<file path="src/rtl/toggle_rx.sv">
// Toggle-signalling receiver: edge-detects a sender's T flip-flop level, counts events,
// queues them behind a valid/ack handshake and runs a stall watchdog. Macro TOGGLE_RX_SYNC_EN adds a 2-flop input synchronizer.
module toggle_rx #(
  parameter int CNT_W   = 8,
  parameter int PEND_W  = 3,
  parameter int TIMEOUT = 16
) (
  input  logic              clk,
  input  logic              reset,
  input  logic              in_Q,
  output logic              evt_pulse,
  output logic              evt_valid,
  input  logic              evt_ack,
  output logic [CNT_W-1:0]  evt_count,
  output logic [PEND_W-1:0] pending,
  output logic              overflow,
  output logic [1:0]        state,
  output logic              stalled
);

  typedef enum logic [1:0] {
    IDLE    = 2'd0,
    ACTIVE  = 2'd1,
    STALLED = 2'd2
  } wd_state_t;

  localparam int                 IDLE_W   = $clog2(TIMEOUT + 1);
  localparam logic [IDLE_W-1:0]  IDLE_MAX = IDLE_W'(TIMEOUT);
  localparam logic [PEND_W-1:0]  PEND_MAX = '1;

  logic              s_in;
  logic              s_last;
  logic              accept;
  logic [IDLE_W-1:0] idle_cnt;
  logic [IDLE_W-1:0] idle_next;
  wd_state_t         state_q;
  wd_state_t         state_next;

`ifdef TOGGLE_RX_SYNC_EN
  logic sync1;
  logic sync2;

  // Loading the live level at reset keeps a high in_Q from looking like an edge.
  always_ff @(posedge clk) begin
    if (reset) begin
      sync1 <= in_Q;
      sync2 <= in_Q;
    end else begin
      sync1 <= in_Q;
      sync2 <= sync1;
    end
  end

  assign s_in = sync2;
`else
  assign s_in = in_Q;
`endif

  always_ff @(posedge clk) begin
    if (reset) begin
      s_last    <= in_Q;
      evt_pulse <= 1'b0;
    end else begin
      s_last    <= s_in;
      evt_pulse <= s_in ^ s_last;
    end
  end

  assign evt_valid = (pending != '0);
  assign accept    = evt_ack && evt_valid;

  // A pulse and an acceptance in the same cycle cancel, even when saturated.
  always_ff @(posedge clk) begin
    if (reset) begin
      evt_count <= '0;
      pending   <= '0;
      overflow  <= 1'b0;
    end else begin
      if (evt_pulse) begin
        evt_count <= evt_count + CNT_W'(1);
      end
      if (evt_pulse && !accept) begin
        if (pending == PEND_MAX) begin
          overflow <= 1'b1;
        end else begin
          pending <= pending + PEND_W'(1);
        end
      end else if (accept && !evt_pulse) begin
        pending <= pending - PEND_W'(1);
      end
    end
  end

  always_ff @(posedge clk) begin
    if (reset) begin
      idle_cnt <= '0;
      state_q  <= IDLE;
    end else begin
      idle_cnt <= idle_next;
      state_q  <= state_next;
    end
  end

  // Stall is declared on the edge where the timer lands on TIMEOUT, not one cycle later.
  always_comb begin
    idle_next  = idle_cnt;
    state_next = state_q;
    if (evt_pulse) begin
      idle_next = '0;
    end else if (idle_cnt != IDLE_MAX) begin
      idle_next = idle_cnt + IDLE_W'(1);
    end
    case (state_q)
      IDLE:    if (evt_pulse) state_next = ACTIVE;
      ACTIVE:  if (!evt_pulse && idle_next == IDLE_MAX) state_next = STALLED;
      STALLED: if (evt_pulse) state_next = ACTIVE;
      default: state_next = IDLE;
    endcase
  end

  assign state   = state_q;
  assign stalled = (state_q == STALLED);

endmodule

</file>
<file path="config.mk">
export PLATFORM = ihp-sg13g2
export DESIGN_NAME = toggle_rx
export DESIGN_NICKNAME = d
export VERILOG_FILES = /design/src/rtl/toggle_rx.sv
export SDC_FILE = /design/constraint.sdc
export NUM_CORES = 1
export LEC_CHECK = 0
export ABC_AREA = 1
export BUFFER_PORTS_ARGS = -buffer_cell sg13g2_buf_2
export CAP_MARGIN = 20
export CORE_MARGIN = 22
export CORE_UTILIZATION = 35
export DETAILED_ROUTE_END_ITERATION = 7
export GPL_TIMING_DRIVEN = 0
export MAX_ROUTING_LAYER = Metal4
export SLEW_MARGIN = 20
export SYNTH_ARGS = -nofsm -noshare
export SYNTH_HDL_FRONTEND = slang
export SYNTH_SLANG_ARGS = --single-unit
</file>
<file path="constraint.sdc">
create_clock -name clk -period 1.4 [get_ports clk]
set_clock_uncertainty 0.1 [all_clocks]
set_input_delay 0.21 -clock clk [delete_from_list [all_inputs] [get_ports clk]]
set_output_delay 0.21 -clock clk [all_outputs]
set_load 0.005 [all_outputs]
</file>
# After elaboration in Yosys (flattened, before gate mapping)
# Cells that the tools add are included.
dict set report totals {
  mem_bits_rw 0
  inputBits 4
  romBits 0
  wordCells 41
  mem_count 0
  latchBits 0
  output_inout_bits 17
  regBits 21
}
dict set report classes {
  reduce_logical 13
  bitwise 1
  order_cmp 0
  n_div 0
  addsub 4
  n_shift 0
  mul 0
  n_eq_ne 8
  mux 8
}
# cell n
set ops {}
lappend ops {{$mux W5} 2}
lappend ops {{$mux W3} 3}
lappend ops {{$add A8 B1 Y8 const B} 1}
lappend ops {{$reduce_and A2 Y1} 3}
lappend ops {{$add A5 B1 Y5 const B} 1}
lappend ops {{$eq A5 B5 Y1 const B} 1}
lappend ops {{$ne A5 B5 Y1 const B} 1}
lappend ops {{$logic_and A1 B1 Y1} 4}
lappend ops {{$mux W2} 2}
lappend ops {{$ne A2 B2 Y1 const B} 2}
lappend ops {{$pmux W2 S2} 1}
lappend ops {{$add A3 B1 Y3 const B} 1}
lappend ops {{$eq A3 B3 Y1 const B} 1}
lappend ops {{$reduce_bool A3 Y1} 1}
lappend ops {{$sub A3 B1 Y3 const B} 1}
lappend ops {{$eq A2 B1 Y1 const B} 1}
lappend ops {{$eq A2 B2 Y1 const B} 1}
lappend ops {{$logic_not A1 Y1} 2}
lappend ops {{$logic_not A2 Y1} 1}
lappend ops {{$ne A2 B1 Y1 const B} 1}
lappend ops {{$reduce_bool A2 Y1} 1}
lappend ops {{$reduce_or A2 Y1} 1}
lappend ops {{$xor A1 B1 Y1} 1}

# Depth between registers and ports, before layout
# Gate-level depths: netlist (run 1).
dict set report depth {
  word_depth 7
  depth_mapped 8
  depth_no_buf 8
}

# Worst setup path after synthesis (run 1)
# No wires, ideal clock.
dict set report synth_timing {
  path_kind {register -> register}
  start {register evt_count[0]}
  end {register evt_count[7]}
  arrival_ps 787
  required_time_ps 1180
  n_path_buf 0
  setup_ps 120
  setup_slack_ps 394
  path_stages_with_launch 9
  cell_sequence {dfrbpq_1 -> nand3_1 -> nor3_2 -> nand2_2 -> nor2b_2 -> nand2_2 -> nand2_2 -> nand2_2 -> nor2_1}
}
dict set report synth_between {
  elab_chain_cells 1
}
# item line_no
set synth_rtl {}
lappend synth_rtl {{from (decl)} 14} ;# output logic [CNT_W-1:0] evt_count,
lappend synth_rtl {{from (signal assigned)} 80} ;# evt_count <= evt_count + CNT_W'(1);
lappend synth_rtl {{$add A8 B1 Y8} 80}
# Every way passes these cells.
# A chain may end at the register's enable or synchronous reset.

# Worst setup path in the final report (run 1)
dict set report layout_timing {
  start {register evt_pulse}
  end {register pending[0]}
}
dict set report layout_between {
  elab_chain_cells 4
  word_cells_on_any_way 7
  cone_classes {eq/ne: 1; mux: 1; reduce/logical: 5}
}
# item line_no
set layout_rtl {}
lappend layout_rtl {{from (decl)} 11} ;# output logic evt_pulse,
lappend layout_rtl {{from (signal assigned)} 65} ;# evt_pulse <= s_in ^ s_last;
lappend layout_rtl {{$logic_not A1 Y1} 88} ;# end else if (accept && !evt_pulse) begin
lappend layout_rtl {{$logic_and A1 B1 Y1} 88}
lappend layout_rtl {{$reduce_bool A2 Y1 (no line)} n/a}
lappend layout_rtl {{$reduce_and A2 Y1 (no line)} n/a}
lappend layout_rtl {{to (signal assigned)} 86} ;# pending <= pending + PEND_W'(1);
lappend layout_rtl {{to (signal assigned)} 89} ;# pending <= pending - PEND_W'(1);
lappend layout_rtl {{to (decl)} 15} ;# output logic [PEND_W-1:0] pending,
# Parallel ways exist; a longest one is shown, timed or not.

==> flow_metrics.py, run 1 <==
metrics = {
    "power_and_ir_drop": {
        "p_per_area_nw_per_um2": 612,
        "irDropWorstVdd_mv": 4.99,
        "cellLeakagePower_uw": 0.188,
        "total_power_uw": 1390,
    },
    "clock_network": {
        "cts_tree": "built",
        "post-cts-setup-buffers": 0,
        "clk_latency_ns": 0.19,
        "root_buffer": "buf_4",
        "cts_buffers": 5,
        "path_clk_slew_ns": 0.05,
        "ctsHoldBuffers": 0,
        "cts-resized-gates": 0,
        "h-tree-depth": 2,
        "cts.sinks": 21,
        "clock_path_buffers": 2,
    },
    "grt": {
        "grt_pass1_vias": 917,
        "grtUsagemetal3": 0.0529,
        "grt_antenna_before_repair": 0,
        "grt-busiest-layer": "Metal2",
        "grt_pass1_wl_mm": 5.44,
        "grt_util_metal4": 0,
        "use_metal2": 0.0965,
        "grt-ovfl-total": 0,
        "grt_max_degree": 9,
        "grt_usage": 0.0501,
    },
    "placed_design": {
        "gp_congestion": 0.610,
        "port_buffers": 20,
        "dp_slack_ns": 0.157,
        "hpwlAfterDp_mm": 2.64,
    },
    "final_layout": {
        "diodes": 0,
        "area_growth_pct": 23.3,
        "finish.net_count": 170,
        "layout-drive-gt1-share": 0.222,
        "fin_util": 0.437,
        "layout_common_cells": "buf_2, dfrbpq_1, tiehi",
    },
    "detailed_routing": {
        "drt-total-wl_mm": 3.31,
        "num_vias": 863,
        "drc": 0,
        "via_per_inst": 5.17,
        "ant_nets": 0,
        "post_drt_wl_per_cell_um": 19.8,
        "drtIter0Drc": 48,
        "first_pass_iters": 4,
    },
    "synthesis": {
        "ys_warn_count": 1,
        "synth_top_area_cell": "dfrbpq_1",
        "synthCells": 117,
        "netlist_area_um2": 1850,
        "syn_area_per_cell_um2": 15.8,
        "yosys.cell_types.count": 24,
        "ys_ff_latch": 21,
        "synth_area_leaders": "dfrbpq_1, nand2_1, nor2_1",
        "yosysSeqAreaShare": 0.558,
        "synth_top_cell_area_share": 0.558,
    },
    "min_path": {
        "hp-class": "input pin to flip-flop",
    },
    "timing": {
        "fin_crit_ns": 1.26,
        "rsz0062_at_grt": "false",
        "setup_slack_ns": 0.135,
        "setup_violations": 0,
        "setup-tns-final_ns": 0,
        "fanout_violations": 0,
        "max_freq_mhz": 791,
        "period_share": 0.903,
        "slew_headroom": 0.922,
        "worst_pin_slew_ns": 0.195,
        "whs_ns": 0.0199,
        "finalHoldViolations": 0,
        "slew_viol_final": 0,
    },
    "floorplanning": {
        "taps": 0,
        "initial_core_util": 0.354,
        "fp.dieW_um": 117,
        "core_um2": 5210,
        "num_rows": 19,
        "io_pins": 21,
        "dieHeight_um": 117,
        "die_area_um2": 13600,
    },
    "job": {
        "cap_violations": 0,
    },
    "critical_path": {
        "worstPathMaxFanout": 8,
        "cp.arrival_ns": 1.23,
        "cp_common_cell": "nand2_1",
        "worstPathCellList": "buf_2, buf_1, inv_2, nand3_1, nand2_1, nand2_1, xor2_1, nor2_1",
        "critPathKind": "flip-flop to flip-flop",
        "worst_path_max_delay_cell": "dfrbpq_1",
        "startpoint_type": "flip-flop",
        "cp_data_required_time_ns": 1.37,
        "crit_path_max_incr_delay_ns": 0.19,
        "cp-end-kind": "flip-flop",
    },
    "status": {
        "status": "finished, final reports clean",
    },
}
[state kept, by name (all words and copies together) (netlist names)]
| register | flops |
|---|---|
| evt_count | 8 |
| idle_cnt | 5 |
| pending | 3 |
| state | 2 |
| evt_pulse | 1 |
| overflow | 1 |
| s_last | 1 |
[cell type report]
class | instances | area, um2
plain buffers | 2 | 16.3
flip-flops and latches | 21 | 1030
fillers | 337 | 2930
inverters | 14 | 79.8
repair buffers | 22 | 196
clock buffers | 5 | 72.6
tie cells | 21 | 152
multi-input cells | 79 | 713
clock inverters | 3 | 16.3
[through the flow]
stage | cell area, um2 | std cells
after floorplan | 1990 | 137
after global placement | 2170 | 157
after detailed placement | 2190 | 159
after CTS | 2280 | 167
after global routing | 2280 | 167
final | 2280 | 167
[path summary, 6_finish.rpt]
kind | slack, ns | cells after the start | to | startpoint
max | 0.14 | 8 | pending[0] | evt_pulse
min | 0.02 | 1 | s_last | in_Q
max reg2reg | 0.14 | 8 | pending[0] | evt_pulse
min reg2reg | 0.20 | 1 | idle_cnt[0] | idle_cnt[0]
[critical path, delay by kind of cell, from the launching register on]
kind	cells	cell delay, ns
buffers and inverters	3	0.35
AND/OR/NAND/NOR	4	0.38
flip-flops	1	0.19
XOR/XNOR	1	0.12
[layer usage]
layer,vias up,routed length [um],share of wire
Metal3,8,1280,0.39
Metal1,473,-,-
Metal2,382,1990,0.60
Metal4,0,39,0.012
Metal5,-,0,0
[report_power, final]
group / switching, uW / internal (uW)
clock: 142 / 138
sequential: 29.9 / 868
combinational: 121 / 93.8
total: 293 / 1100
[kinds of logic after synthesis]
logic type	after synthesis	share of synthesized area
compound gates	11	0.0541
xor+xnor	2	0.0157
buf+inv	16	0.0521
flops	21	0.558
mux	1	0.00983
other cells	1	0.00393
simple gates	65	0.307
[synthesized netlist by cell type]
cell type and number:
buf_2 1, a21oi_1 7, nand3_1 8, nor3_1 6, nor2b_2 1, xor2_1 1, nor2b_1 4, nand2_2 6
xnor2_1 1, nand4_1 2, inv_2 2, nor2_1 15, and3_1 1, nor4_1 2, dfrbpq_1 21, mux2_1 1
inv_1 12, buf_1 1, nor2_2 1, nand2_1 17, tiehi 1, o21ai_1 4, nor3_2 1, and2_1 1
No activity file was read; power rests on OpenSTA's default activity.
==> inputs of run 2 (changes only) <==
==> constraint.sdc (replaced) <==
create_clock -name clk -period 1.35 [get_ports clk]
set_clock_uncertainty 0.1 [all_clocks]
set_input_delay 0.2025 -clock clk [delete_from_list [all_inputs] [get_ports clk]]
set_output_delay 0.2025 -clock clk [all_outputs]
set_load 0.005 [all_outputs]
==> flow_metrics.py, run 2 (synthesis results as in run 1) <==
metrics = {
    "final_layout": {
        "diodes": 0,
        "layout-drive-gt1-share": 0.226,
        "reg_top3": "evt_count (8), idle_cnt (5), pending (3)",
        "layout_common_cells": "buf_2, dfrbpq_1, tiehi",
        "largest_reg_flops": 8,
        "area_growth_pct": 24.3,
        "fillers": 337,
        "finish.net_count": 171,
        "largest_register": "evt_count",
        "fin_cells": 168,
        "final_common_cell": "buf_2",
    },
    "power_and_ir_drop": {
        "p_per_area_nw_per_um2": 630,
        "switching_share": 0.209,
        "cellLeakagePower_uw": 0.187,
        "p_comb_frac": 0.156,
        "sequentialPowerShare": 0.644,
        "irDropWorstVdd_mv": 5.17,
        "p_sw_uw": 302,
        "clock_power_share": 0.200,
        "internal_power_uw": 1140,
    },
    "critical_path": {
        "crit_family": "simple AND/OR/NAND/NOR gates",
        "critPathKind": "flip-flop to flip-flop",
        "crit_path_max_incr_delay_ns": 0.19,
        "cp-end-kind": "flip-flop",
        "path_buf_inv": 3,
        "worstPathCellList": "buf_2, buf_2, inv_2, nand3_1, nand2_1, nand2_1, xor2_1, nor2_1",
        "worst_path_max_delay_cell": "dfrbpq_1",
        "startpoint_type": "flip-flop",
        "worstPathMaxFanout": 8,
        "cp_data_required_time_ns": 1.32,
        "cp.arrival_ns": 1.17,
    },
    "grt": {
        "grt_pass1_vias": 917,
        "grt-ovfl-total": 0,
        "grt_antenna_before_repair": 0,
        "grt_max_degree": 9,
        "grt_pass1_wl_mm": 5.44,
        "grt_usage": 0.0501,
    },
    "placed_design": {
        "gp_congestion": 0.610,
        "hpwlAfterDp_mm": 2.64,
        "placed_cells": 159,
        "port_buffers": 20,
    },
    "timing": {
        "rsz0062_at_grt": "false",
        "period_share": 0.891,
        "setup_violations": 0,
        "setup-tns-final_ns": 0,
        "max_freq_mhz": 832,
        "whs_ns": 0.0706,
        "slew_viol_final": 0,
        "fin_crit_ns": 1.20,
        "slew_headroom": 0.924,
        "finalHoldViolations": 0,
        "worst_pin_slew_ns": 0.190,
        "fanout_violations": 0,
    },
    "detailed_routing": {
        "num_vias": 866,
        "drt-total-wl_mm": 3.31,
        "via_per_inst": 5.15,
        "first_pass_iters": 4,
        "drc": 0,
        "post_drt_wl_per_cell_um": 19.7,
        "drtIter0Drc": 45,
        "ant_nets": 0,
    },
    "floorplanning": {
        "io_pins": 21,
        "fp.dieW_um": 117,
        "taps": 0,
        "num_rows": 19,
        "initial_core_util": 0.354,
        "dieHeight_um": 117,
        "core_um2": 5210,
        "die_area_um2": 13600,
    },
    "clock_network": {
        "cts_tree": "built",
        "clk_latency_ns": 0.19,
        "h-tree-depth": 2,
        "cts.sinks": 21,
        "clock_path_buffers": 2,
        "path_clk_slew_ns": 0.05,
        "cts_buffers": 5,
        "root_buffer": "buf_4",
    },
    "job": {
        "cap_violations": 0,
    },
    "status": {
        "status": "finished, final reports clean",
    },
    "min_path": {
        "hp-class": "input pin to flip-flop",
    },
}
==> run 2: cell types whose count changed in the layout (fill, tap and decap cells not counted) <==
cell	change
dlygate4sd3_1	+1
buf_2	+1
buf_1	-1
==> run 2: repair_timing <==
action / 4_1_cts / 5_1_grt
resized for setup: 0 / 1
setup endpoints to repair: 0 / 1
hold endpoints to repair: 0 / 1
hold buffers: 0 / 1
setup buffers: 0 / 0
==> run 2: routing by layer <==
layer | track usage | up-vias | wire (um)
Metal1 | - | 474 | -
Metal2 | 0.0965 | 382 | 1980
Metal3 | 0.0529 | 10 | 1280
Metal4 | 0 | 0 | 52
Metal5 | - | - | 0
==> run 2: path summary, 6_finish.rpt <==
path	start	to	slack, ns	cells after the start
hold / removal	reset	idle_cnt[0]	0.07	2
setup / recovery	evt_pulse	pending[0]	0.15	8
hold reg to reg	idle_cnt[0]	idle_cnt[0]	0.20	1
setup reg to reg	evt_pulse	pending[0]	0.15	8
==> run 2: area by class of cell <==
cell class / instances / area, um2 / area share
plain buffers: 2 / 16.3 / 0.00712
repair buffers: 23 / 214 / 0.0934
multi-input cells: 79 / 713 / 0.311
clock inverters: 3 / 16.3 / 0.00712
flip-flops and latches: 21 / 1030 / 0.449
clock buffers: 5 / 72.6 / 0.0316
tie cells: 21 / 152 / 0.0665
inverters: 14 / 79.8 / 0.0348
==> run 2: metrics by stage <==
stage / cell area (um2) / setup slack, ns / util / power [uW]
3_5_place_dp: 2190 / 0.107 / 0.420 / 1170
3_3_place_gp: 2170 / 0.264 / 0.417 / 1150
5_1_grt: 2290 / 0.0362 / 0.441 / 1510
4_1_cts: 2280 / 0.0850 / 0.437 / 1460
6_report: 2290 / 0.148 / 0.441 / 1450
2_1_floorplan: 1990 / 0.344 / - / 1070
==> run 2: power groups by stage <==
stage,combinational (uW),sequential [uW],clock (uW)
global placement,210,938,0
CTS,225,931,301
global route,249,935,323
detailed placement,224,942,0
floorplan,137,936,0
finish,225,931,289
==> inputs of run 3 (changes only) <==
--- a/config.mk
+++ b/config.mk
@@ -13,6 +13,7 @@
 export DETAILED_ROUTE_END_ITERATION = 7
 export GPL_TIMING_DRIVEN = 0
 export MAX_ROUTING_LAYER = Metal4
+export PLACE_DENSITY = 0.59
 export SLEW_MARGIN = 20
 export SYNTH_ARGS = -nofsm -noshare
 export SYNTH_HDL_FRONTEND = slang
==> flow_metrics.py, run 3 (synthesis results as in run 1) <==
metrics = {
    "final_layout": {
        "multi_input_area_um2": 713,
        "fin_cells": 168,
        "area_growth_pct": 24.3,
        "largest_register": "evt_count",
        "final_common_cell": "buf_2",
        "layout-drive-gt1-share": 0.226,
        "reg_top3": "evt_count (8), idle_cnt (5), pending (3)",
        "fillers": 327,
        "layout_common_cells": "buf_2, dfrbpq_1, tiehi",
        "largest_reg_flops": 8,
        "finish.net_count": 171,
        "regArea_um2": 1030,
        "diodes": 0,
        "fin_util": 0.441,
    },
    "critical_path": {
        "critPathKind": "flip-flop to flip-flop",
        "cp.arrival_ns": 1.16,
        "cp_data_required_time_ns": 1.32,
        "worstPathMaxFanout": 8,
        "crit_path_max_incr_delay_ns": 0.19,
        "rrSetupSlack_ns": 0.16,
        "cp-end-kind": "flip-flop",
        "startpoint": "evt_pulse",
        "cp.depth": 8,
        "crit_family": "simple AND/OR/NAND/NOR gates",
        "r2r_cells": 8,
        "worstSetupEndpoint": "pending[0]",
        "reg2reg_to": "pending[0]",
        "worstReg2RegStart": "evt_pulse",
        "worst_path_max_delay_cell": "dfrbpq_1",
        "worstPathCellList": "buf_2, buf_2, inv_2, nand3_1, nand2_1, nand2_1, xor2_1, nor2_1",
        "startpoint_type": "flip-flop",
        "path_buf_inv": 3,
    },
    "timing": {
        "finalHoldViolations": 0,
        "slew_headroom": 0.923,
        "whs_ns": 0.0777,
        "fin_crit_ns": 1.19,
        "slew_viol_final": 0,
        "period_share": 0.883,
        "setup_violations": 0,
        "worst_pin_slew_ns": 0.193,
        "max_freq_mhz": 839,
        "setup-tns-final_ns": 0,
        "fanout_violations": 0,
        "rsz0062_at_grt": "false",
    },
    "clock_network": {
        "cts_buffers": 5,
        "h-tree-depth": 2,
        "path_clk_slew_ns": 0.04,
        "post-cts-setup-buffers": 0,
        "root_buffer": "buf_4",
        "cts.sinks": 21,
        "cts_tree": "built",
        "clk_latency_ns": 0.19,
        "clock_path_buffers": 2,
    },
    "floorplanning": {
        "die_area_um2": 13600,
        "initial_core_util": 0.354,
        "num_rows": 19,
        "dieHeight_um": 117,
        "taps": 0,
        "core_um2": 5210,
        "io_pins": 21,
        "fp.dieW_um": 117,
    },
    "grt": {
        "grt_pass1_vias": 886,
        "grt_antenna_before_repair": 0,
        "grt_max_degree": 9,
        "grt_usage": 0.0498,
        "grt_pass1_wl_mm": 5.25,
        "grt-ovfl-total": 0,
    },
    "status": {
        "status": "finished, final reports clean",
    },
    "power_and_ir_drop": {
        "total_power_uw": 1440,
        "p_per_area_nw_per_um2": 629,
        "irDropWorstVdd_mv": 8.90,
        "cellLeakagePower_uw": 0.190,
    },
    "detailed_routing": {
        "metal2_length_mm": 1.72,
        "drt-total-wl_mm": 3.20,
        "first_pass_iters": 4,
        "drc": 0,
        "ant_nets": 0,
        "drtIter0Drc": 43,
        "wl_metal4_um": 56,
        "post_drt_wl_per_cell_um": 19.0,
        "via_per_inst": 5.13,
        "dr_wl_metal3_mm": 1.42,
        "num_vias": 862,
    },
    "placed_design": {
        "gp_congestion": 0.619,
        "placed_cells": 159,
        "hpwlAfterDp_mm": 2.48,
        "port_buffers": 20,
    },
    "min_path": {
        "hold_start": "reset",
        "holdPathStages": 2,
        "hp-class": "input pin to flip-flop",
    },
    "job": {
        "cap_violations": 0,
    },
}
[run 3: cell counts in the layout (fill, tap and decap cells not counted)]
No cell type changed its count.
[run 3: timing repair]
item                       CTS  global route
resized for setup            0             1
setup endpoints to repair    0             1
hold endpoints to repair     0             1
hold buffers                 0             1
[run 3: layout make-up]
type                    instances  area share
inverters                      14      0.0348
tie cells                      21      0.0665
clock inverters                 3     0.00712
repair buffers                 23      0.0934
plain buffers                   2     0.00712
flip-flops and latches         21       0.449
clock buffers                   5      0.0316
multi-input cells              79       0.311
[run 3: worst min path at each step]
stage / to / slack, ns
floorplan: s_last / 0.13
finish: idle_cnt[0] / 0.08
global placement: idle_cnt[0] / 0.19
CTS: s_last / 0.002
detailed placement: idle_cnt[0] / 0.19
global route: idle_cnt[0] / 0.08
[run 3: report_power, final]
part	switching, uW	internal [uW]	total [uW]
sequential	28.8	900	929
combinational	124	99.3	223
clock	148	143	291
total	301	1140	1440
[run 3: per-stage QoR]
stage                     cell area (um2)  setup WS (ns)
after floorplan                      1990          0.344
after global placement               2170          0.250
after detailed placement             2190          0.152
after CTS                            2280          0.106
after global routing                 2290         0.0436
final                                2290          0.158
[run 3: per-layer routing]
metal   part of all wire  GRT usage
Metal5                 0          -
Metal3              0.45     0.0581
Metal2              0.54     0.0885
Metal4             0.018          0
